--- config.mk ---
export PLATFORM = ihp-sg13g2
export DESIGN_NAME = differentiator_comb
export DESIGN_NICKNAME = d
export VERILOG_FILES = /design/src/rtl/differentiator_comb.sv
export SDC_FILE = /design/constraint.sdc
export NUM_CORES = 1
export LEC_CHECK = 0
export ABC_AREA = 1
export BUFFER_PORTS_ARGS = -buffer_cell sg13g2_buf_2
export CAP_MARGIN = 30
export CORE_MARGIN = 20
export CORE_UTILIZATION = 25
export DETAILED_ROUTE_END_ITERATION = 8
export MAX_ROUTING_LAYER = Metal4
export PLACE_DENSITY = 0.5
export SETUP_SLACK_MARGIN = 0.3
export SYNTH_ARGS = -nofsm -noshare
export SYNTH_HDL_FRONTEND = slang
export SYNTH_SLANG_ARGS = --single-unit
--- constraint.sdc ---
create_clock -name system1000 -period 1.3 [get_ports system1000]
set_input_delay 0.13 -clock system1000 [delete_from_list [all_inputs] [get_ports system1000]]
set_output_delay 0.13 -clock system1000 [all_outputs]
set_load 0.02 [all_outputs]
--- src/rtl/differentiator_comb.sv ---
// Saturating comb differentiator: y[n] = x[n] - x[n-DELAY] on a valid-qualified stream.
// Define DIFF_COMB_SAT_EN to clamp the difference; otherwise it wraps and sat_o stays 0.
module differentiator_comb #(
  parameter int WIDTH = 10,
  parameter int DELAY = 1
) (
  input  logic                    system1000,
  input  logic                    system1000_rst,
  input  logic                    clear_i,
  input  logic                    vld_i,
  input  logic signed [WIDTH-1:0] x_i,
  output logic                    vld_o,
  output logic signed [WIDTH-1:0] y_o,
  output logic                    sat_o
);

  // Handshake: the block is always ready. A sample is accepted on any rising edge
  // where vld_i=1 and reset is low. Its result appears one edge later with a
  // single-cycle vld_o pulse. y_o/sat_o hold their values while vld_o=0.

  logic signed [WIDTH-1:0] r_hist [DELAY];
  logic signed [WIDTH-1:0] w_oldest;
  logic signed [WIDTH-1:0] w_y;
  logic                    w_sat;

  // A clear in the same cycle as a sample makes the delayed operand zero.
  assign w_oldest = clear_i ? '0 : r_hist[DELAY-1];

`ifdef DIFF_COMB_SAT_EN
  logic signed [WIDTH:0] w_diff;
  logic                  w_ovf;

  assign w_diff = {x_i[WIDTH-1], x_i} - {w_oldest[WIDTH-1], w_oldest};
  assign w_ovf  = w_diff[WIDTH] ^ w_diff[WIDTH-1];

  always_comb begin
    w_y   = w_diff[WIDTH-1:0];
    w_sat = 1'b0;
    if (w_ovf) begin
      w_sat = 1'b1;
      w_y   = x_i[WIDTH-1] ? {1'b1, {(WIDTH-1){1'b0}}} : {1'b0, {(WIDTH-1){1'b1}}};
    end
  end
`else
  assign w_y   = x_i - w_oldest;
  assign w_sat = 1'b0;
`endif

  always_ff @(posedge system1000) begin
    if (system1000_rst) begin
      for (int i = 0; i < DELAY; i++) r_hist[i] <= '0;
    end else if (clear_i) begin
      for (int i = 0; i < DELAY; i++) r_hist[i] <= '0;
      if (vld_i) r_hist[0] <= x_i;
    end else if (vld_i) begin
      r_hist[0] <= x_i;
      for (int i = 1; i < DELAY; i++) r_hist[i] <= r_hist[i-1];
    end
  end

  always_ff @(posedge system1000) begin
    if (system1000_rst) begin
      vld_o <= 1'b0;
      y_o   <= '0;
      sat_o <= 1'b0;
    end else begin
      vld_o <= vld_i;
      if (vld_i) begin
        y_o   <= w_y;
        sat_o <= w_sat;
      end
    end
  end

endmodule

* Yosys cells after proc, flatten, opt, wreduce, memory -nomap -nowiden
Memories as Yosys holds them, arrays and structs flattened.
Cells that the tools add are included.
** Storage, ports and cells
- Output and inout bits :: 12
- Memories :: 1
- RAM bits :: 10
- Register bits after elaboration :: 11
- Logic and storage cells :: 23
- Bits of input ports :: 14
** Memory list
- r_hist :: depth 1, bits a word 10, read ports 1, clocked after memory_dff 0, write ports 2, line 21 : logic signed [WIDTH-1:0] r_hist [DELAY];
** Operators by class
- Reductions and logical operators :: 2
- $add $sub $neg :: 1
- Mux-type cells :: 17
** Operator list (count)
- $mux 10 :: 3
- $reduce_or 10->1 :: 2
- $mux 1 :: 14
- $sub 10x10->10 :: 1

* Logic depth before layout (Yosys ltp)
Gate-level depths: netlist of the first run.
- Depth after elaboration :: 6
- Depth in mapped cells :: 21
- Mapped depth without buffers :: 21

* Worst setup path before layout of the first run
Ideal clock, no wire load.
- Path type :: register to register
- From :: mem r_hist[0][0]
- To :: reg y_o[9]
- Path slack :: 0.052 ns
- Cell stages (with the launch flop) :: 20
- Setup time :: 0.117 ns
- Arrival time :: 1.131 ns
- Buffers on the path :: 0
- Required time :: 1.183 ns
- Period minus slack after synthesis :: 1.248 ns
- Cells stage by stage :: dfrbpq_1 > inv_1 > nor3_2 > o21ai_1 > nand2_2 > nand2_2 > nand2_2 > nand2_2 > nand2_2 > nand2_2 > nand2_2 > nand2_2 > nand2_2 > nand2_2 > nand2_2 > nand2_2 > nand2_2 > nand3_1 > nand3_1 > nand2_1
** On the way
- Cells in the longest elaborated chain, start to end :: 3
** RTL lines
- from (decl) :: line 21
- $mem_v2 1x10
- $mux 10 :: line 27 : assign w_oldest = clear_i ? '0 : r_hist[DELAY-1];
- $sub 10x10->10 :: line 45 : assign w_y = x_i - w_oldest;
- to (signal assigned) :: line 69 : y_o <= w_y;
- to (decl) :: line 13 : output logic signed [WIDTH-1:0] y_o,
No other way between the ends.
A chain may end at the register's enable or synchronous reset.

* Worst setup path in the final report of the first run
- From :: mem r_hist[0][2]
- To :: reg y_o[2]
Same word-level chain as after synthesis.

==> results of run 1 <==
## cell families after synthesis
family	share of synthesized area (%)
XOR/XNOR	6.17
other	0.686
AND/OR/NAND/NOR	29.0
buffers and inverters	5.92
AO/OA/AOI/OAI	9.61
flip-flops	48.6
## final cells by class
type	count	area [sq um]
Clock buffer	5	72.6
Inverter	15	96.2
Tie cell	22	160
Timing Repair Buffer	75	590
Sequential cell	21	1030
Fill cell	551	5050
Multi-Input combinational cell	105	958
Clock inverter	3	16.3
## metal layers
layer   track usage, %  up-vias  wire [um]
Metal5               -        -          0
Metal4               0        0         20
Metal3            5.56        6       1760
Metal2            7.94      458       2110
Metal1               -      642          -
## cells in the mapped netlist
master / instances
nand2_1: 44
dfrbpq_1: 21
o21ai_1: 20
nand2_2: 16
inv_1: 14
nor2_1: 9
xor2_1: 7
buf_1: 3
nand3_1: 2
xnor2_1: 2
a21o_1: 1
a21oi_1: 1
buf_2: 1
inv_8: 1
nor2_2: 1
nor2b_1: 1
nor3_2: 1
tiehi: 1
tielo: 1
## sequential cells by signal (all words and copies together), names as in the netlist
| name | cells |
|---|---|
| r_hist | 10 |
| y_o | 10 |
| vld_o | 1 |
## worst max-delay path by stage
stage	start	to	slack (ps)	depth (start not counted)
after detailed placement	clear_i	y_o[9]	-100	21
final	r_hist[0][2]	y_o[2]	-50	15
after floorplan	r_hist[0][1]	y_o[9]	70	20
after global routing	r_hist[0][0]	y_o[9]	-170	20
after global placement	clear_i	y_o[9]	-90	21
after CTS	r_hist[0][0]	y_o[9]	-10	20
## per-stage QoR
step / util [%] / area (sq um) / setup WS, ps / std cells
after floorplan: - / 2260 / 69.9 / 167
after global placement: 33.8 / 2700 / -85.7 / 221
after detailed placement: 33.8 / 2700 / -99.1 / 221
after CTS: 36.3 / 2900 / -12.2 / 243
after global routing: 36.7 / 2920 / -169 / 246
final: 36.7 / 2920 / -50.8 / 246
## tightest hold or removal path, delay by kind of cell
kind,cells,cell delay (ps)
AND/OR/NAND/NOR,1,40
AO/OA/AOI/OAI,1,40
buffers and inverters,1,70
## timing repair
action	in CTS	in global routing
resized for setup	2	2
endpoints found under the setup margin	5	7
endpoints found under the hold margin	0	0
pin swaps	2	4
setup buffers	14	3
## power groups by stage
stage          sequential (mW)  clock, mW  combinational [mW]
6_report                 0.932      0.300               0.209
2_1_floorplan            0.955          0              0.0938
4_1_cts                  0.932      0.313               0.205
3_3_place_gp             0.942          0               0.191
5_1_grt                  0.934      0.338               0.236
3_5_place_dp             0.943          0               0.191
==> impl_metrics.csv, run 1 <==
group,metric,value,unit
detailed_routing,drt-wirelength-per-cell,15.8,um
sta,rsz0062_at_grt,"true",
clock_tree,cts_tree,"done",
floorplanning,die_h,132,um
worst_setup_path,path_class,"register to register",
floorplanning,io_pins,26,
worst_setup_path,cp_num_buf_inv,11,
power_and_ir_drop,total_power,1.44,mW
yosys,yosys.area.top_type,"dfrbpq_1",
floorplanning,rows,23,
placed_design,port_buffers,24,
layout,areaGrowthSynthToFinish,38.2,%
worst_hold_path,min_to,"r_hist[0][6]",
global_route,grt_first_pass_wirelength,6260,um
sta,finalCritPeriodShare,104,%
worst_setup_path,crit_fanout,2,
placed_design,globalplace.congestion,0.579,
sta,maxSlewViolCount,0,
clock_tree,clkLatencyLatePin,190,ps
yosys,synth_area_leaders,"dfrbpq_1 (49%), nand2_1 (15%), o21ai_1 (8.6%), nand2_2 (8.2%), xor2_1 (4.8%)",
global_route,grt_usage,4.61,%
yosys,yosysWarnings,1,
clock_tree,cts_buffer_depth,2,
clock_tree,ctsHoldBuffers,0,
layout,final_common_cell,"buf_1",
worst_setup_path,critPathCaptureType,"register",
clock_tree,cts.sinks,21,
worst_setup_path,required,1370,ps
detailed_routing,drc,0,
worst_hold_path,worstHoldStart,"x_i[6]",
sta,worst_pin_slew,270,ps
floorplanning,die_x,132,um
power_and_ir_drop,p_seq_share,64.7,%
global_route,antenna_found_initial,0,
flow_run,max-cap-violations,0,
sta,setup_slack,-50.8,ps
sta,fin_hold_ws,121,ps
yosys,synth.distinct_cells,19,
layout,diodes,0,
worst_hold_path,holdCritPathClass,"input port to register",
power_and_ir_drop,switchingPower,0.279,mW
power_and_ir_drop,p_sw_share,19.4,%
floorplanning,initial_core_util,26.5,%
worst_setup_path,cp.arrival,1420,ps
run_status,run_status,"finished with violations",
power_and_ir_drop,pwr-share-comb,14.5,%
worst_setup_path,cpMostUsedCell,"buf_1",
layout,drive_gt1_share,22.0,%
floorplanning,coreArea,7970,sq um
sta,drv_fanout,0,
power_and_ir_drop,p_leak,322,nW
detailed_routing,vias_per_cell,4.50,
yosys,synth_area_per_cell,14.4,sq um
global_route,overflow,0,
worst_setup_path,cp-start-kind,"register",
global_route,grt_max_degree,9,
clock_tree,numCtsBuffers,5,
power_and_ir_drop,power.density,493,nW/um^2
detailed_routing,routed_wl,3900,um
power_and_ir_drop,p_clk_share,20.8,%
floorplanning,taps,0,
sta,setup_tns,-77.8,ps
layout,mostFrequentLayoutCells,"buf_1 (50), nand2_1 (42), buf_2 (25)",
worst_setup_path,r2r_cells,15,
placed_design,place.detailed.hpwl,3100,um
sta,relSlewSlack,89.2,%
global_route,grt_pass1_vias,1163,
sta,hold_viol_final,0,
yosys,syn_area,2120,sq um
yosys,yosysTopAreaCellShare,48.6,%
sta,max_freq,740,MHz
run_status,violations,"setup timing",
worst_setup_path,r2r_slack,-50,ps
worst_hold_path,min_path_cells,3,
clock_tree,clk_pin_slew,40,ps
detailed_routing,drt_iter0_drc,32,
power_and_ir_drop,internal-power,1.16,mW
power_and_ir_drop,ir_worst_vdd,4.35,mV
yosys,seq_area_frac_synth,48.6,%
worst_setup_path,max_stage_delay,190,ps
worst_setup_path,crit_family,"buffers and inverters",
yosys,synth_seq_cells,21,
layout,fin_nets,259,
detailed_routing,first_pass_iters,4,
sta,finClkSkew,0.879,ps
clock_tree,htreeDepth,2,
clock_tree,root_buffer,"buf_4",
worst_setup_path,cp_cell_sequence,"nand2_2 > xor2_1 > buf_1 > buf_1 > buf_1 > buf_1 > buf_1 > buf_1 > buf_1 > buf_1 > buf_1 > buf_1 > buf_1 > nor2_1 > o21ai_1",
floorplanning,dieArea,17400,sq um
detailed_routing,final_antenna_net_count,0,
worst_setup_path,worst_path_max_delay_cell,"dfrbpq_1",
sta,timing.final.crit_period,1350,ps
detailed_routing,num_vias,1106,
sta,finalSetupViolations,2,
worst_setup_path,reg2reg_from,"r_hist[0][2]",
yosys,synth_cells,147,
worst_setup_path,r2r-end,"y_o[2]",
(Power assumes the default switching activity.)
==> inputs of run 2 (changes only) <==
--- a/config.mk
+++ b/config.mk
@@ -5,15 +5,15 @@
 export SDC_FILE = /design/constraint.sdc
 export NUM_CORES = 1
 export LEC_CHECK = 0
-export ABC_AREA = 1
 export BUFFER_PORTS_ARGS = -buffer_cell sg13g2_buf_2
 export CAP_MARGIN = 30
 export CORE_MARGIN = 20
 export CORE_UTILIZATION = 25
 export DETAILED_ROUTE_END_ITERATION = 8
 export MAX_ROUTING_LAYER = Metal4
-export PLACE_DENSITY = 0.5
+export PLACE_DENSITY = 0.49
 export SETUP_SLACK_MARGIN = 0.3
+export SKIP_LAST_GASP = 1
 export SYNTH_ARGS = -nofsm -noshare
 export SYNTH_HDL_FRONTEND = slang
 export SYNTH_SLANG_ARGS = --single-unit
==> run 2 against run 1 <==
Against the previous run: the run now ends clean; final area increased by 13%; synthesized cell count increased by 31%; non-clock buffer count fell by 25; worst hold slack worse by 0.88 ps; total power up 2.3%; combinational power rose by 9.6%; fmax rose by 10%; core utilization shrank 3.8 points; clock-buffer cell count unchanged.
==> impl_metrics.csv, run 2 <==
group,metric,value,unit
floorplanning,taps,0,
layout,final_area,3310,sq um
yosys,yosysWarnings,1,
layout,diodes,0,
run_status,run_status,"finished, final reports clean",
sta,maxSlewViolCount,0,
flow_run,max-cap-violations,0,
floorplanning,rows,26,
floorplanning,initial_core_util,26.3,%
placed_design,place_inst,239,
worst_setup_path,required,1380,ps
layout,mostFrequentLayoutCells,"buf_2 (27), buf_1 (23), nor2_1 (22)",
clock_tree,cts_tree,"done",
power_and_ir_drop,power.density,445,nW/um^2
worst_hold_path,min_path_cells,2,
global_route,grt_pass1_vias,1490,
layout,drive_gt1_share,20.6,%
detailed_routing,drc,0,
sta,setup_slack,73.9,ps
clock_tree,clk_pin_slew,50,ps
detailed_routing,drt-wirelength-per-cell,21.4,um
detailed_routing,first_pass_iters,4,
global_route,overflow,0,
worst_setup_path,r2r_cells,9,
global_route,antenna_found_initial,0,
floorplanning,die_x,143,um
yosys,synth_seq_cells,21,
yosys,synth.distinct_cells,29,
yosys,yosys.area.top_type,"dfrbpq_1",
detailed_routing,vias_per_cell,5.50,
sta,drv_fanout,0,
sta,relSlewSlack,91.9,%
yosys,syn_area,2660,sq um
floorplanning,dieArea,20500,sq um
worst_setup_path,cp-start-kind,"register",
floorplanning,io_pins,26,
yosys,seq_area_frac_synth,38.7,%
floorplanning,die_h,143,um
detailed_routing,routed_wl,5610,um
layout,fin_cells,262,
worst_setup_path,critPathCaptureType,"register",
detailed_routing,final_antenna_net_count,0,
placed_design,port_buffers,24,
sta,timing.final.crit_period,1230,ps
clock_tree,cts_buffer_depth,2,
clock_tree,htreeDepth,2,
power_and_ir_drop,ir_worst_vdd,2.21,mV
yosys,synthFlopType,"dfrbpq_1",
sta,finalCritPeriodShare,94.3,%
sta,max_freq,816,MHz
sta,finClkSkew,7.66,ps
global_route,grt_first_pass_wirelength,8730,um
placed_design,place_area,3070,sq um
detailed_routing,num_vias,1440,
sta,worst_pin_slew,204,ps
power_and_ir_drop,p_leak,429,nW
yosys,yosysTopAreaCellShare,38.7,%
worst_setup_path,path_class,"register to register",
placed_design,globalplace.congestion,0.576,
layout,regArea,1040,sq um
detailed_routing,drt_iter0_drc,53,
layout,final_common_cell,"buf_2",
clock_tree,clkLatencyLatePin,200,ps
yosys,synth_area_per_cell,13.9,sq um
yosys,synth.most_common_cell,"nor2_1",
global_route,grt_usage,5.38,%
layout,top_regs,"r_hist x10, y_o x10, vld_o x1",
sta,finalSetupViolations,0,
yosys,synth_cells,192,
placed_design,post-place-ws,46.3,ps
clock_tree,numCtsBuffers,5,
worst_setup_path,crit_fanout,4,
yosys,synth_area_leaders,"dfrbpq_1 (39%), nor2_1 (6.8%), xnor2_1 (6.0%), a21oi_1 (4.8%), nor2b_1 (4.4%)",
layout,nFillCells,703,
yosys,synth_common_cells,"nor2_1 (25), dfrbpq_1 (21), nand2_1 (15)",
layout,multiInputGateArea,1560,sq um
global_route,grt_max_degree,9,
layout,areaGrowthSynthToFinish,24.6,%
clock_tree,root_buffer,"buf_4",
worst_setup_path,cp.arrival,1300,ps
layout,fin_nets,275,
floorplanning,coreArea,10100,sq um
sta,rsz0062_at_grt,"true",
placed_design,place.detailed.hpwl,4390,um
worst_hold_path,holdCritPathClass,"input port to register",
sta,hold_viol_final,0,
clock_tree,ctsHoldBuffers,0,
clock_tree,cts.sinks,21,
## run 2: cell count changes in the layout (fill, tap and decap cells not counted), sizes merged, moves of 6 or more
cell and change:
nand2 -45, nand3 +7, nor2 +15, nor3 +7, nor2b +13, a21oi +13
xnor2 +9, xor2 -6, buf -25, o21ai -8, a22oi +8, nand2b +8
## run 2: path summary, 6_finish.rpt
path | startpoint | end | slack (ps)
setup reg to reg | r_hist[0][1] | y_o[4] | 70
hold / removal | system1000_rst | r_hist[0][7] | 120
hold reg to reg | y_o[5] | y_o[5] | 300
setup / recovery | r_hist[0][1] | y_o[4] | 70
## run 2: stage by stage
step | utilization (%) | setup TNS (ps) | hold slack [ps] | power [mW]
global route | 32.8 | -75.7 | 113 | 1.54
global placement | 30.4 | 0 | 291 | 1.16
finish | 32.8 | 0 | 121 | 1.47
floorplan | - | 0 | 240 | 1.08
detailed placement | 30.4 | 0 | 296 | 1.16
CTS | 31.9 | 0 | 115 | 1.48
## run 2: power breakdown
group	internal [mW]	switching, mW
logic	0.0974	0.131
registers	0.918	0.0154
clock network	0.149	0.162
## run 2: repair_timing
item	4_1_cts	5_1_grt
pin swaps	10	13
setup buffers	8	7
setup endpoints to repair	7	9
resized for setup	1	12
## run 2: cells by family (layout without fill, tap and decap cells)
family / Yosys count / after routing / share of synthesized area (%)
other: 2 / 22 / 0.546
AOI/OAI and AO/OA: 41 / 41 / 15.7
and+or+nand+nor: 95 / 95 / 32.1
xor gates and xnor gates: 12 / 12 / 6.55
DFF: 21 / 21 / 38.7
muxes: 3 / 3 / 2.11
buffers and inverters: 18 / 68 / 4.23
## run 2: worst max-delay path: stages (launching register included)
cell,delay [ps]
dfrbpq_2,200
nor2b_1,140
a221oi_1,80
buf_1,90
buf_2,70
or3_2,190
and3_1,90
nor3_2,70
xnor2_1,100
a21oi_1,70
## run 2: final cells by class
cell class,count,share of cell area (%)
Clock buffer,5,2.19
Clock inverter,3,0.493
Inverter,10,1.75
Multi-Input combinational cell,151,47.1
Sequential cell,21,31.3
Tie cell,22,4.82
Timing Repair Buffer,50,12.4
## run 2: routing by layer
| metal | share of wire [%] | GRT usage (%) | routed length, um |
|---|---|---|---|
| Metal3 | 45 | 6.60 | 2550 |
| Metal4 | 0.96 | 0 | 54 |
| Metal2 | 54 | 9.15 | 3010 |
| Metal5 | 0 | - | 0 |
==> inputs of run 3 (changes only) <==
--- a/config.mk
+++ b/config.mk
@@ -5,7 +5,7 @@
 export SDC_FILE = /design/constraint.sdc
 export NUM_CORES = 1
 export LEC_CHECK = 0
-export BUFFER_PORTS_ARGS = -buffer_cell sg13g2_buf_2
+export BUFFER_PORTS_ARGS = -buffer_cell sg13g2_buf_1
 export CAP_MARGIN = 30
 export CORE_MARGIN = 20
 export CORE_UTILIZATION = 25
@@ -14,6 +14,7 @@
 export PLACE_DENSITY = 0.49
 export SETUP_SLACK_MARGIN = 0.3
 export SKIP_LAST_GASP = 1
+export SLEW_MARGIN = 25
 export SYNTH_ARGS = -nofsm -noshare
 export SYNTH_HDL_FRONTEND = slang
 export SYNTH_SLANG_ARGS = --single-unit
==> run 3 against run 2 <==
Against the previous run: setup slack better by 18 ps; global-route usage is 0.091 points higher; first-iteration DRC count is 55% higher; critical path depth is 2 lower; highest routed layer unchanged; clock power is 3% higher; clock-buffer cell count stayed put.
==> impl_metrics.csv, run 3 (synthesis results as in run 2) <==
group,metric,value,unit
floorplanning,rows,26,
detailed_routing,vias_per_cell,5.37,
global_route,grt_pass1_vias,1519,
power_and_ir_drop,pwr-share-comb,15.2,%
sta,timing.final.crit_period,1210,ps
global_route,antenna_found_initial,0,
run_status,run_status,"finished, final reports clean",
layout,mostFrequentLayoutCells,"buf_1 (59), nor2_1 (24), tiehi (21)",
clock_tree,cts_tree,"done",
worst_setup_path,critPathCaptureType,"register",
clock_tree,cts_buffer_depth,2,
floorplanning,dieArea,20500,sq um
detailed_routing,drc,0,
floorplanning,io_pins,26,
sta,max_freq,828,MHz
layout,fin_cells,272,
layout,final_util,33.1,%
sta,rsz0062_at_grt,"true",
clock_tree,clk_pin_slew,50,ps
detailed_routing,final_antenna_net_count,0,
layout,fin_nets,285,
power_and_ir_drop,p_seq_share,63.1,%
worst_setup_path,crit_fanout,6,
power_and_ir_drop,switchingPower,0.318,mW
detailed_routing,drt_iter0_drc,82,
detailed_routing,drt-wirelength-per-cell,20.7,um
sta,maxSlewViolCount,0,
global_route,grt_usage,5.47,%
worst_hold_path,holdCritPathClass,"input port to register",
layout,areaGrowthSynthToFinish,25.6,%
power_and_ir_drop,ir_worst_vdd,4.23,mV
worst_setup_path,path_class,"register to register",
placed_design,port_buffers,24,
worst_setup_path,cp-start-kind,"register",
layout,final_common_cell,"buf_1",
worst_setup_path,required,1380,ps
flow_run,max-cap-violations,0,
clock_tree,ctsHoldBuffers,0,
floorplanning,die_h,143,um
floorplanning,taps,0,
clock_tree,numCtsBuffers,5,
clock_tree,root_buffer,"buf_4",
worst_setup_path,r2r_slack,90,ps
floorplanning,die_x,143,um
sta,hold_viol_final,0,
sta,relSlewSlack,91.7,%
placed_design,place.detailed.hpwl,4490,um
clock_tree,cts.sinks,21,
layout,drive_gt1_share,9.19,%
sta,finalSetupViolations,0,
detailed_routing,num_vias,1461,
sta,finClkSkew,9.41,ps
power_and_ir_drop,total_power,1.48,mW
global_route,grt_first_pass_wirelength,8990,um
global_route,grt_max_degree,9,
sta,drv_fanout,0,
sta,setup_tns,0,ps
detailed_routing,routed_wl,5640,um
floorplanning,coreArea,10100,sq um
layout,diodes,0,
power_and_ir_drop,p_clk_share,21.7,%
power_and_ir_drop,internal-power,1.16,mW
power_and_ir_drop,p_sw_share,21.5,%
placed_design,globalplace.congestion,0.576,
power_and_ir_drop,p_leak,427,nW
placed_design,place_inst,252,
global_route,overflow,0,
floorplanning,initial_core_util,26.3,%
sta,fin_hold_ws,120,ps
power_and_ir_drop,power.density,443,nW/um^2
detailed_routing,first_pass_iters,4,
layout,top_regs,"r_hist x10, y_o x10, vld_o x1",
sta,worst_pin_slew,209,ps
worst_setup_path,cp.arrival,1290,ps
clock_tree,clkLatencyLatePin,200,ps
sta,finalCritPeriodShare,92.9,%
clock_tree,htreeDepth,2,
==> run 3: cell types whose count changed in the layout (fill, tap and decap cells not counted), moves of 2 or more <==
cell / change
buf_1: +36
buf_2: -27
nor2_1: +2
nor2_2: -2
==> run 3: final timing paths <==
| kind | startpoint | endpoint | cells past startpoint |
|---|---|---|---|
| min reg2reg | y_o[5] | y_o[5] | 2 |
| max reg2reg | r_hist[0][0] | y_o[6] | 7 |
| min | system1000_rst | y_o[2] | 2 |
| max | r_hist[0][0] | y_o[6] | 7 |
==> run 3: stage by stage <==
stage               worst slack, ps  instance area (sq um)
finish                         92.2                   3340
global route                  -15.5                   3340
CTS                            75.1                   3270
detailed placement             48.0                   3120
global placement               33.4                   3120
floorplan                       147                   2830
==> run 3: layout make-up <==
class                           count  area, sq um
Clock buffer                        5         72.6
Clock inverter                      3         16.3
Fill cell                         700         6760
Inverter                           10         56.2
Multi-Input combinational cell    151         1550
Sequential cell                    21         1040
Tie cell                           22          160
Timing Repair Buffer               60          452
==> run 3: what timing repair did <==
action	in CTS	in global routing
pin swaps	11	9
endpoints found under the setup margin	8	9
setup buffers	8	4
resized for setup	2	8
==> run 3: metal layers <==
layer	up-vias	wire, um	GRT usage [%]
Metal1	824	-	-
Metal2	621	3200	9.98
Metal3	16	2410	6.20
Metal4	0	28	0
Metal5	-	0	-
==> run 3: worst max-delay path, stage by stage, from the launching register on <==
cell and delay, ps:
dfrbpq_2 190, nor2b_2 110, a221oi_1 110, nor3_2 200, mux2_2 170, nand4_1 120
xnor2_1 120, a21oi_1 70
==> run 3: power groups by stage <==
stage | combinational (mW) | sequential, mW | clock, mW
after global placement | 0.215 | 0.944 | 0
final | 0.225 | 0.933 | 0.320
after detailed placement | 0.214 | 0.944 | 0
after global routing | 0.253 | 0.936 | 0.360
after CTS | 0.219 | 0.933 | 0.331
after floorplan | 0.127 | 0.955 | 0
